## config.mk

```make
export PLATFORM = asap7
export DESIGN_NAME = vga_sync_gen
export DESIGN_NICKNAME = d
export VERILOG_FILES = /design/src/rtl/vga_sync_gen.sv
export SDC_FILE = /design/constraint.sdc
export NUM_CORES = 1
export LEC_CHECK = 0
export BUFFER_PORTS_ARGS = -buffer_cell BUFx2_ASAP7_75t_R
export CAP_MARGIN = 20
export CELL_PAD_IN_SITES_DETAIL_PLACEMENT = 1
export CELL_PAD_IN_SITES_GLOBAL_PLACEMENT = 1
export CORE_MARGIN = 3
export CORE_UTILIZATION = 46
export CORNER = TC
export CTS_CLUSTER_SIZE = 30
export DETAILED_ROUTE_END_ITERATION = 10
export PLACE_DENSITY = 0.84
export SLEW_MARGIN = 40
export SYNTH_ARGS = -nofsm -noshare
export SYNTH_HDL_FRONTEND = slang
export SYNTH_SLANG_ARGS = --single-unit
export TNS_END_PERCENT = 20
```

## constraint.sdc

```tcl
# times in ps, capacitances in fF
create_clock -name clock_100Mhz -period 480 [get_ports clock_100Mhz]
set_input_delay 24 -clock clock_100Mhz [delete_from_list [all_inputs] [get_ports clock_100Mhz]]
set_output_delay 24 -clock clock_100Mhz [all_outputs]
set_load 2 [all_outputs]
```

## src/rtl/vga_sync_gen.sv

```systemverilog
// vga_sync_gen: VGA timing generator. A clock divider produces a pixel
// clock-enable; horizontal and vertical counters walk the raster and the
// sync, in_screen and event pulses decode from them combinationally.
// Optional feature: define VGA_SYNC_GEN_FRAME_CTR_EN to add a 16-bit
// wrapping frame counter output (frame_cnt).
module vga_sync_gen #(
    parameter int CLK_DIV  = 2,
    parameter int H_ACTIVE = 800,
    parameter int H_FP     = 56,
    parameter int H_SYNC   = 120,
    parameter int H_BP     = 64,
    parameter int V_ACTIVE = 600,
    parameter int V_FP     = 37,
    parameter int V_SYNC   = 6,
    parameter int V_BP     = 23,
    parameter bit H_POL    = 1'b1,
    parameter bit V_POL    = 1'b1,
    localparam int H_TOTAL = H_ACTIVE + H_FP + H_SYNC + H_BP,
    localparam int V_TOTAL = V_ACTIVE + V_FP + V_SYNC + V_BP,
    localparam int HW      = $clog2(H_TOTAL),
    localparam int VW      = $clog2(V_TOTAL)
) (
    input  logic          clock_100Mhz,
    input  logic          rst,
    input  logic          en,
    output logic          pix_ce,
    output logic [HW-1:0] horctr,
    output logic [VW-1:0] verctr,
    output logic          horzsync,
    output logic          vertsync,
    output logic          in_screen,
    output logic          line_end,
    output logic          frame_end,
    output logic          vblank_start
`ifdef VGA_SYNC_GEN_FRAME_CTR_EN
    ,
    output logic [15:0]   frame_cnt
`endif
);

    // Divider width; a 1-bit divider that never leaves 0 covers CLK_DIV=1.
    localparam int DW = (CLK_DIV > 1) ? $clog2(CLK_DIV) : 1;

    localparam logic [DW-1:0] DIV_LAST   = DW'(CLK_DIV - 1);
    localparam logic [HW-1:0] H_LAST     = HW'(H_TOTAL - 1);
    localparam logic [VW-1:0] V_LAST     = VW'(V_TOTAL - 1);
    localparam logic [VW-1:0] V_ACT_LAST = VW'(V_ACTIVE - 1);
    localparam logic [HW-1:0] H_ACT      = HW'(H_ACTIVE);
    localparam logic [VW-1:0] V_ACT      = VW'(V_ACTIVE);

    // Sync windows compared one bit wider so an end bound equal to the
    // total (zero back porch) still fits.
    localparam logic [HW:0] H_SS = (HW+1)'(H_ACTIVE + H_FP);
    localparam logic [HW:0] H_SE = (HW+1)'(H_ACTIVE + H_FP + H_SYNC);
    localparam logic [VW:0] V_SS = (VW+1)'(V_ACTIVE + V_FP);
    localparam logic [VW:0] V_SE = (VW+1)'(V_ACTIVE + V_FP + V_SYNC);

    logic [DW-1:0] div_q, div_d;
    logic [HW-1:0] hor_q, hor_d;
    logic [VW-1:0] ver_q, ver_d;

    logic ce_raw;
    logic line_end_raw;
    logic frame_end_raw;
    logic vblank_raw;
    logic hs_active;
    logic vs_active;
    logic in_area;

    // Event decode from the counter registers (ungated by reset).
    always_comb begin
        ce_raw        = en && (div_q == DIV_LAST);
        line_end_raw  = ce_raw && (hor_q == H_LAST);
        frame_end_raw = line_end_raw && (ver_q == V_LAST);
        vblank_raw    = line_end_raw && (ver_q == V_ACT_LAST);
        hs_active     = ({1'b0, hor_q} >= H_SS) && ({1'b0, hor_q} < H_SE);
        vs_active     = ({1'b0, ver_q} >= V_SS) && ({1'b0, ver_q} < V_SE);
        in_area       = (hor_q < H_ACT) && (ver_q < V_ACT);
    end

    // Next-state for divider and raster counters; everything holds when en=0.
    always_comb begin
        // NOTE: every variable gets a default first so no path leaves it
        // unassigned, which would otherwise infer a latch.
        div_d = div_q;
        hor_d = hor_q;
        ver_d = ver_q;
        if (en) begin
            div_d = (div_q == DIV_LAST) ? '0 : div_q + DW'(1);
        end
        if (ce_raw) begin
            if (hor_q == H_LAST) begin
                hor_d = '0;
                ver_d = (ver_q == V_LAST) ? '0 : ver_q + VW'(1);
            end else begin
                hor_d = hor_q + HW'(1);
            end
        end
    end

    // Counter registers with synchronous reset that overrides en.
    always_ff @(posedge clock_100Mhz) begin
        // NOTE: non-blocking assignments so all registers update together
        // from values sampled before the edge.
        if (rst) begin
            div_q <= '0;
            hor_q <= '0;
            ver_q <= '0;
        end else begin
            div_q <= div_d;
            hor_q <= hor_d;
            ver_q <= ver_d;
        end
    end

    // Outputs forced to their idle values for the whole time rst is high.
    always_comb begin
        pix_ce       = !rst && ce_raw;
        line_end     = !rst && line_end_raw;
        frame_end    = !rst && frame_end_raw;
        vblank_start = !rst && vblank_raw;
        horctr       = rst ? '0 : hor_q;
        verctr       = rst ? '0 : ver_q;
        in_screen    = !rst && in_area;
        horzsync     = (!rst && hs_active) ? H_POL : !H_POL;
        vertsync     = (!rst && vs_active) ? V_POL : !V_POL;
    end

`ifdef VGA_SYNC_GEN_FRAME_CTR_EN
    logic [15:0] frame_cnt_q, frame_cnt_d;

    // Frame counter next value; wraps naturally from 0xFFFF to 0.
    always_comb begin
        frame_cnt_d = frame_end_raw ? frame_cnt_q + 16'd1 : frame_cnt_q;
    end

    // Frame counter register.
    always_ff @(posedge clock_100Mhz) begin
        if (rst) begin
            frame_cnt_q <= '0;
        end else begin
            frame_cnt_q <= frame_cnt_d;
        end
    end

    // Frame counter output, zero while in reset.
    always_comb begin
        frame_cnt = rst ? 16'd0 : frame_cnt_q;
    end
`endif

endmodule

```

==> flow_metrics.tcl, run 1 <==
set metrics [dict create \
    status "finished clean" \
    grt_overflow_total 0 \
    wirelength_um 500 \
    cp_max_fo 10 \
    clkSinkCount 22 \
    final_nets 205 \
    clock_tree.htree_level_count 1 \
    numPortBuffers 30 \
    p_leak_nw 22.6 \
    min_period_over_period 0.698 \
    ant_nets 0 \
    initial_core_util 0.483 \
    synth-seq-area-share 0.304 \
    numCtsBuffers 3 \
    rsz0062_at_grt "no" \
    p_int_w 0.0000623 \
    critPathLaunchType "flop" \
    synth_cells 177 \
    power_density_mw_per_mm2 3450 \
    fillers 344 \
    cts-root-buf "BUFx2" \
    m3_length_um 239 \
    ys_types 29 \
    synth_ff_type "DFFHQNx1" \
    wl_per_cell_um 2.02 \
    cts.path.max_buffers 2 \
    yosysWarningCount 1 \
    tns_ps 0 \
    netlist_area_um2 21.1 \
    core-area_um2 43.7 \
    combPwrFrac 0.065 \
    cts_tree "done" \
    yosys.area.top_type_share 0.304 \
    avgSynthCellArea_um2 0.119 \
    firstDrtPassIters 2 \
    fp.dieW_um 12.8 \
    cts_setup_buffers 0 \
    cp-end-kind "primary output" \
    ys_ff_latch 22 \
    setup_viol 0 \
    required_ps 456 \
    rows 24 \
    max_slew_margin 0.476 \
    crit_arrival_ps 311 \
    ctsResizeCount 0 \
    synth_commonest_cells "NOR2x1, DFFHQNx1, INVx1" \
    synth_area_leader_cell "DFFHQNx1" \
    vias 1581 \
    finalWeightedCongestion 0.500 \
    power.share.clock 0.273 \
    syn_nets 180 \
    ioPinCount 31 \
    wl_m2_um 188 \
    synth_async_sr_flop_share 0 \
    clk_latency_ps 48 \
    p_seq_frac 0.662 \
    irDropWorstVdd_v 0.000856 \
    die_y_um 12.8 \
    critical_path_class "reg2out" \
    switchingPower_w 0.0000206 \
    wl_m4_um 62 \
    fin_crit_ps 335 \
    fmax_mhz 2990 \
    fin_util 0.549 \
    syn_to_final_growth_pct 13.7 \
    dpl.hpwl_um 399 \
    die-area_um2 163 \
    vias_per_cell 6.38 \
    grt_max_degree 28 \
    worstMarginPinSlew_ps 168 \
    final.setup_skew_ps 3.68 \
    hp-class "in2reg" \
    drc_errors 0 \
    swShare 0.248 \
    drt_iter0_drc 49 \
    grt_pass1_wl_um 789 \
    antennaDiodeCount 0 \
    placed_area_um2 23.7 \
    grt_use_total 0.0372 \
    multiInputGateArea_um2 12.8 \
    hold_viol_final 0 \
    clk_pin_slew_ps 37 \
    holdBufCountCts 1 \
    synth.most_common_cell "NOR2x1" \
    synth_area_leaders "DFFHQNx1, NOR2x1, AND3x1" \
    drv_slew 0 \
    max_cap_violations 0 \
    seq_area_um2 6.42 \
    grt_pass1_vias 1538 \
    fin_area_um2 24.0 \
    layout-drive-gt1-share 0.320 \
]
## kinds of logic after synthesis
family	share of synthesized area
AO/OA/AOI/OAI	0.101
AND/OR/NAND/NOR	0.436
flip-flops	0.304
XOR/XNOR	0.0711
buffers and inverters	0.0884
## final cells by class
cell class | count | area share
flip-flops and latches | 22 | 0.267
inverters | 20 | 0.0370
repair buffers | 31 | 0.0941
clock buffers | 3 | 0.00911
well taps | 48 | 0.0583
multi-input cells | 124 | 0.534
## per-layer routing
metal  GRT usage  vias to the layer above  part of all wire
M4        0.0227                       20              0.12
M7             0                        -                 0
M1             -                      635                 -
M6             0                        0                 0
M2        0.0786                      835              0.38
M5       0.00737                        0             0.020
M3        0.0720                       91              0.48
## registers in the layout, indices dropped and copies added, names as in the netlist
name / cells
hor_q: 11
ver_q: 10
div_q: 1
## metrics by stage
stage               worst slack (ps)  hold slack (ps)   power, W  instances
floorplan                        208             35.2  0.0000617        177
global placement                 190             55.5  0.0000625        244
detailed placement               184             58.4  0.0000627        244
CTS                              143             14.5  0.0000834        248
global route                     134             14.7  0.0000854        248
finish                           145             15.9  0.0000830        248
## critical path: stages (launching register included)
cell and delay [ps]:
DFFHQNx1 90, AND3x1 39, AND5x2 48, AND3x1 33
AND4x1 31, BUFx2 22
## power groups by stage
stage               Clock [W]  Combinational, W  Sequential, W
floorplan                   0        0.00000441      0.0000573
global placement            0        0.00000516      0.0000574
detailed placement          0        0.00000529      0.0000574
CTS                 0.0000231        0.00000543      0.0000549
global route        0.0000247        0.00000574      0.0000550
finish              0.0000227        0.00000537      0.0000549
## cells in the final DEF (no fill, tap or decap), drive strengths merged
cell type / instances
OR5: 1
INV: 20
AO21: 10
DFFHQN: 22
NAND2: 8
NOR2: 24
AOI21: 4
NOR3: 3
AND2: 11
OA211: 1
AND3: 16
XNOR2: 7
OA21: 2
OR3: 8
BUF: 34
AND4: 7
OAI21: 3
AO32: 1
OR2: 4
XOR2: 2
OR4: 9
AND5: 3
## worst paths after layout
path	startpoint	slack, ps	cells past startpoint	to
worst max register to register	hor_q[4]	182	5	ver_q[5]
worst min-delay path	en	16	4	div_q
worst min register to register	hor_q[0]	76	2	hor_q[0]
worst max-delay path	hor_q[4]	145	5	vblank_start
(Power assumes the default switching activity.)
==> run 2: changes to the inputs <==
--- a/config.mk
+++ b/config.mk
@@ -10,11 +10,11 @@
 export CELL_PAD_IN_SITES_DETAIL_PLACEMENT = 1
 export CELL_PAD_IN_SITES_GLOBAL_PLACEMENT = 1
 export CORE_MARGIN = 3
-export CORE_UTILIZATION = 46
+export CORE_UTILIZATION = 43
 export CORNER = TC
 export CTS_CLUSTER_SIZE = 30
 export DETAILED_ROUTE_END_ITERATION = 10
-export PLACE_DENSITY = 0.84
+export PLACE_DENSITY = 0.79
 export SLEW_MARGIN = 40
 export SYNTH_ARGS = -nofsm -noshare
 export SYNTH_HDL_FRONTEND = slang
==> constraint.sdc (replaced) <==
# times in ps, capacitances in fF
create_clock -name clock_100Mhz -period 320 [get_ports clock_100Mhz]
set_input_delay 16 -clock clock_100Mhz [delete_from_list [all_inputs] [get_ports clock_100Mhz]]
set_output_delay 16 -clock clock_100Mhz [all_outputs]
set_load 2 [all_outputs]
==> flow_metrics.tcl, run 2 (synthesized netlist as in run 1, its figures left out) <==
set metrics [dict create \
    mostFrequentLayoutCell "BUFx2" \
    required_ps 304 \
    grt_use_total 0.0382 \
    final_cell_mix "BUFx2, NOR2x1, DFFHQNx1" \
    rsz0062_at_grt "no" \
    drt_iter0_drc 32 \
    status "finished clean" \
    wirelength_um 533 \
    dp.cells 255 \
    critical_path_class "reg2out" \
    finalWeightedCongestion 0.516 \
    ioPinCount 31 \
    grt_pass1_vias 1643 \
    ant_nets 0 \
    numCtsBuffers 3 \
    hold_path_depth 2 \
    cts.path.max_buffers 2 \
    largest_reg_flops 11 \
    cts-root-buf "BUFx2" \
    fin_area_um2 25.3 \
    grt_pass1_wl_um 835 \
    clkSinkCount 22 \
    clk_latency_ps 50 \
    worstMarginPinSlew_ps 106 \
    antennaDiodeCount 0 \
    max_slew_margin 0.669 \
    irDropWorstVdd_v 0.00132 \
    vias 1663 \
    wl_per_cell_um 2.03 \
    critPathLaunchType "flop" \
    clock_tree.htree_level_count 1 \
    layout-drive-gt1-share 0.371 \
    dp_slack_ps 36.6 \
    grt_overflow_total 0 \
    setup_slack_ps 10.7 \
    drv_slew 0 \
    initial_core_util 0.449 \
    p_leak_nw 25.3 \
    min_period_over_period 0.966 \
    hold_viol_final 0 \
    placed_area_um2 24.6 \
    syn_to_final_growth_pct 20.0 \
    cp-end-kind "primary output" \
    max_cap_violations 0 \
    crit_arrival_ps 293 \
    finalNonFillerCells 263 \
    tns_ps 0 \
    dpl.hpwl_um 426 \
    die_y_um 13.0 \
    cts_tree "done" \
    power_density_mw_per_mm2 5100 \
    setup_viol 0 \
    rows 25 \
    fin_crit_ps 309 \
    numPortBuffers 30 \
    die-area_um2 169 \
    cp_max_fo 5 \
    fin_util 0.539 \
    clk_pin_slew_ps 43 \
    grt_max_degree 20 \
    fp.dieW_um 13.0 \
    firstDrtPassIters 2 \
    largest_register "hor_q" \
    top_regs "hor_q: 11 flops, ver_q: 10 flops, div_q: 1 flops" \
    drc_errors 0 \
    r2r_cells 5 \
    hp-class "in2reg" \
    vias_per_cell 6.32 \
    final.setup_skew_ps 5.17 \
    final_nets 217 \
    fmax_mhz 3230 \
    core-area_um2 47.0 \
]
==> run 2: cell count changes in the layout (fill, tap and decap cells not counted), sizes merged <==
cell | before | now
INV | 20 | 21
BUF | 34 | 46
==> run 2: area by class of cell <==
cell class | count | area [µm²]
sequential | 22 | 6.43
fill | 364 | 21.7
clock inverter | 1 | 0.0729
multi-input combinational | 124 | 12.9
timing repair buffer | 43 | 3.31
clock buffer | 3 | 0.219
tap | 50 | 1.46
inverter | 20 | 0.889
==> run 2: per-layer routing <==
layer,GRT usage,share of wire,routed length [µm],up-vias
M5,0.00751,0.030,16,0
M2,0.0771,0.36,190,895
M4,0.0236,0.13,69,19
M1,-,-,-,661
M7,0,0,0,-
M6,0,0,0,0
M3,0.0765,0.48,258,88
==> run 2: what timing repair did <==
| action | in CTS | in global routing |
|---|---|---|
| hold endpoints to repair | 1 | 0 |
| setup endpoints to repair | 0 | 2 |
| resized for setup | 0 | 3 |
| hold buffers | 1 | 0 |
| setup buffers | 0 | 3 |
==> run 2: report_power, final <==
part	total [W]	leakage, nW	switching (W)	internal [W]
logic	0.00000860	20.1	0.00000595	0.00000263
registers	0.0000823	4.88	0.000000980	0.0000813
clock network	0.0000382	0.281	0.0000271	0.0000111
total	0.000129	25.3	0.0000340	0.0000950
==> run 2: critical path, stage by stage (launching register included) <==
cell	delay (ps)
DFFHQNx1	72
OR4x1	50
NOR3x1	32
AND3x4	37
AND4x1	29
BUFx2	22
==> run 2: final timing paths <==
check,startpoint,endpoint,slack (ps)
worst min register to register,hor_q[0],hor_q[0],75
worst min-delay path,rst,ver_q[1],5
worst max register to register,hor_q[0],hor_q[8],37
worst max-delay path,hor_q[0],vblank_start,11
==> run 2: per-stage QoR <==
step / power [W] / hold slack (ps)
final: 0.000129 / 5.44
after global routing: 0.000132 / 5.33
after CTS: 0.000130 / 3.18
after detailed placement: 0.0000945 / 50.2
after global placement: 0.0000943 / 48.3
after floorplan: 0.0000926 / 27.2
==> run 3: changes to the inputs <==
--- a/config.mk
+++ b/config.mk
@@ -9,7 +9,7 @@
 export CAP_MARGIN = 20
 export CELL_PAD_IN_SITES_DETAIL_PLACEMENT = 1
 export CELL_PAD_IN_SITES_GLOBAL_PLACEMENT = 1
-export CORE_MARGIN = 3
+export CORE_MARGIN = 1
 export CORE_UTILIZATION = 43
 export CORNER = TC
 export CTS_CLUSTER_SIZE = 30
==> flow_metrics.tcl, run 3 (synthesized netlist as in run 1, its figures left out) <==
set metrics [dict create \
    status "finished clean" \
    grt_max_degree 20 \
    layout-drive-gt1-share 0.357 \
    r2r_cells 5 \
    required_ps 304 \
    max_stage_delay_ps 74 \
    drt_iter0_drc 40 \
    syn_to_final_growth_pct 18.4 \
    max_slew_margin 0.751 \
    finalWeightedCongestion 0.501 \
    wirelength_um 450 \
    clk_latency_ps 49 \
    path_delay_family "simple AND/OR/NAND/NOR gates" \
    vias_per_cell 6.20 \
    rows 25 \
    critical_path_class "reg2out" \
    largest_register "hor_q" \
    ant_nets 0 \
    power_density_mw_per_mm2 5290 \
    critPathLaunchType "flop" \
    cp_num_cells 5 \
    die_y_um 9.01 \
    min_period_over_period 0.964 \
    wl_per_cell_um 1.73 \
    drv_slew 0 \
    fin_crit_ps 308 \
    hold_viol_final 0 \
    dpl.hpwl_um 354 \
    cp_max_fo 5 \
    crit_arrival_ps 292 \
    antennaDiodeCount 0 \
    largest_reg_flops 11 \
    clkSinkCount 22 \
    setup_slack_ps 11.6 \
    numPortBuffers 30 \
    grt_pass1_wl_um 729 \
    cts_tree "done" \
    hold_start "en" \
    final_cell_mix "BUFx2, NOR2x1, DFFHQNx1" \
    setup_viol 0 \
    grt_overflow_total 0 \
    crit_path_end "vblank_start" \
    tns_ps 0 \
    worstPathCellList "INVx1, AND5x2, AND3x1, AND4x1, BUFx2" \
    top_regs "hor_q: 11 flops, ver_q: 10 flops, div_q: 1 flops" \
    max_cap_violations 0 \
    path_buf_inv 2 \
    core-area_um2 47.0 \
    rsz0062_at_grt "no" \
    mostFrequentLayoutCell "BUFx2" \
    initial_core_util 0.449 \
    r2r_start "hor_q[2]" \
    firstDrtPassIters 2 \
    crit_path_top_delay_cell "DFFHQNx1" \
    wl_m4_um 38 \
    cts.path.max_buffers 2 \
    dp.cells 253 \
    fp.dieW_um 9.01 \
    vias 1613 \
    p_leak_nw 24.6 \
    wl_m2_um 177 \
    irDropWorstVdd_v 0.00138 \
    grt_pass1_vias 1558 \
    ioPinCount 31 \
    fin_area_um2 25.0 \
    final.setup_skew_ps 4.86 \
    worstMarginPinSlew_ps 79.6 \
    die-area_um2 81.1 \
    fmax_mhz 3240 \
    fillers 366 \
    cp-end-kind "primary output" \
    r2r_end "hor_q[8]" \
    placed_area_um2 24.4 \
    clk_pin_slew_ps 41 \
    dp_slack_ps 39.4 \
    grt_use_total 0.0714 \
    final_nets 214 \
    m3_length_um 223 \
    hp-class "in2reg" \
    numCtsBuffers 3 \
    drc_errors 0 \
    clock_tree.htree_level_count 1 \
    cts-root-buf "BUFx2" \
    rrSetupSlack_ps 38 \
    finalNonFillerCells 260 \
    startpoint "hor_q[10]" \
    power_w 0.000132 \
]
==> run 3: cell types whose count changed in the layout (fill, tap and decap cells not counted) <==
cell / before / now
BUFx3: 12 / 9
AND3x1: 12 / 13
AND3x4: 1 / 0
BUFx4f: 0 / 1
INVx3: 1 / 0
==> run 3: cell type report <==
type,instances,area (µm²),area share
well taps,50,1.46,0.0583
flip-flops and latches,22,6.43,0.257
clock buffers,4,0.335,0.0134
inverters,20,0.889,0.0356
multi-input cells,124,12.8,0.513
repair buffers,40,3.05,0.122
==> run 3: per-layer routing <==
metal  track usage  vias up  part of all wire
M6               0        0                 0
M1               -      654                 -
M7               0        -                 0
M4          0.0271       16             0.084
M5          0.0185        0             0.024
M3           0.144       69              0.50
M2           0.157      874              0.39
==> run 3: power by group <==
part / switching, W / total [W] / leakage, nW / internal, W
Clock: 0.0000261 / 0.0000415 / 0.341 / 0.0000154
Sequential: 0.000000946 / 0.0000822 / 4.88 / 0.0000813
Combinational: 0.00000581 / 0.00000844 / 19.3 / 0.00000262
Total: 0.0000328 / 0.000132 / 24.6 / 0.0000993
==> run 3: how the worst min path moves through the flow <==
stage / end / cells past startpoint
global placement: div_q / 3
floorplan: div_q / 2
detailed placement: div_q / 3
CTS: div_q / 4
global route: div_q / 4
finish: div_q / 4
==> run 3: repair_timing <==
item                                   4_1_cts  5_1_grt
resized for setup                            0        1
setup buffers                                0        2
setup endpoints to repair                    0        2
hold buffers                                 1        0
endpoints found under the hold margin        1        0
==> run 3: per-stage QoR <==
| step | utilization | hold slack, ps |
|---|---|---|
| detailed placement | 0.519 | 49.0 |
| floorplan | - | 27.2 |
| global route | 0.531 | 4.00 |
| CTS | 0.527 | 4.28 |
| global placement | 0.519 | 48.4 |
| finish | 0.531 | 3.54 |
==> run 3: worst min-delay path: stages <==
cell	delay, ps
BUFx2	13
BUFx2	18
NAND2x1	10
AND3x1	16
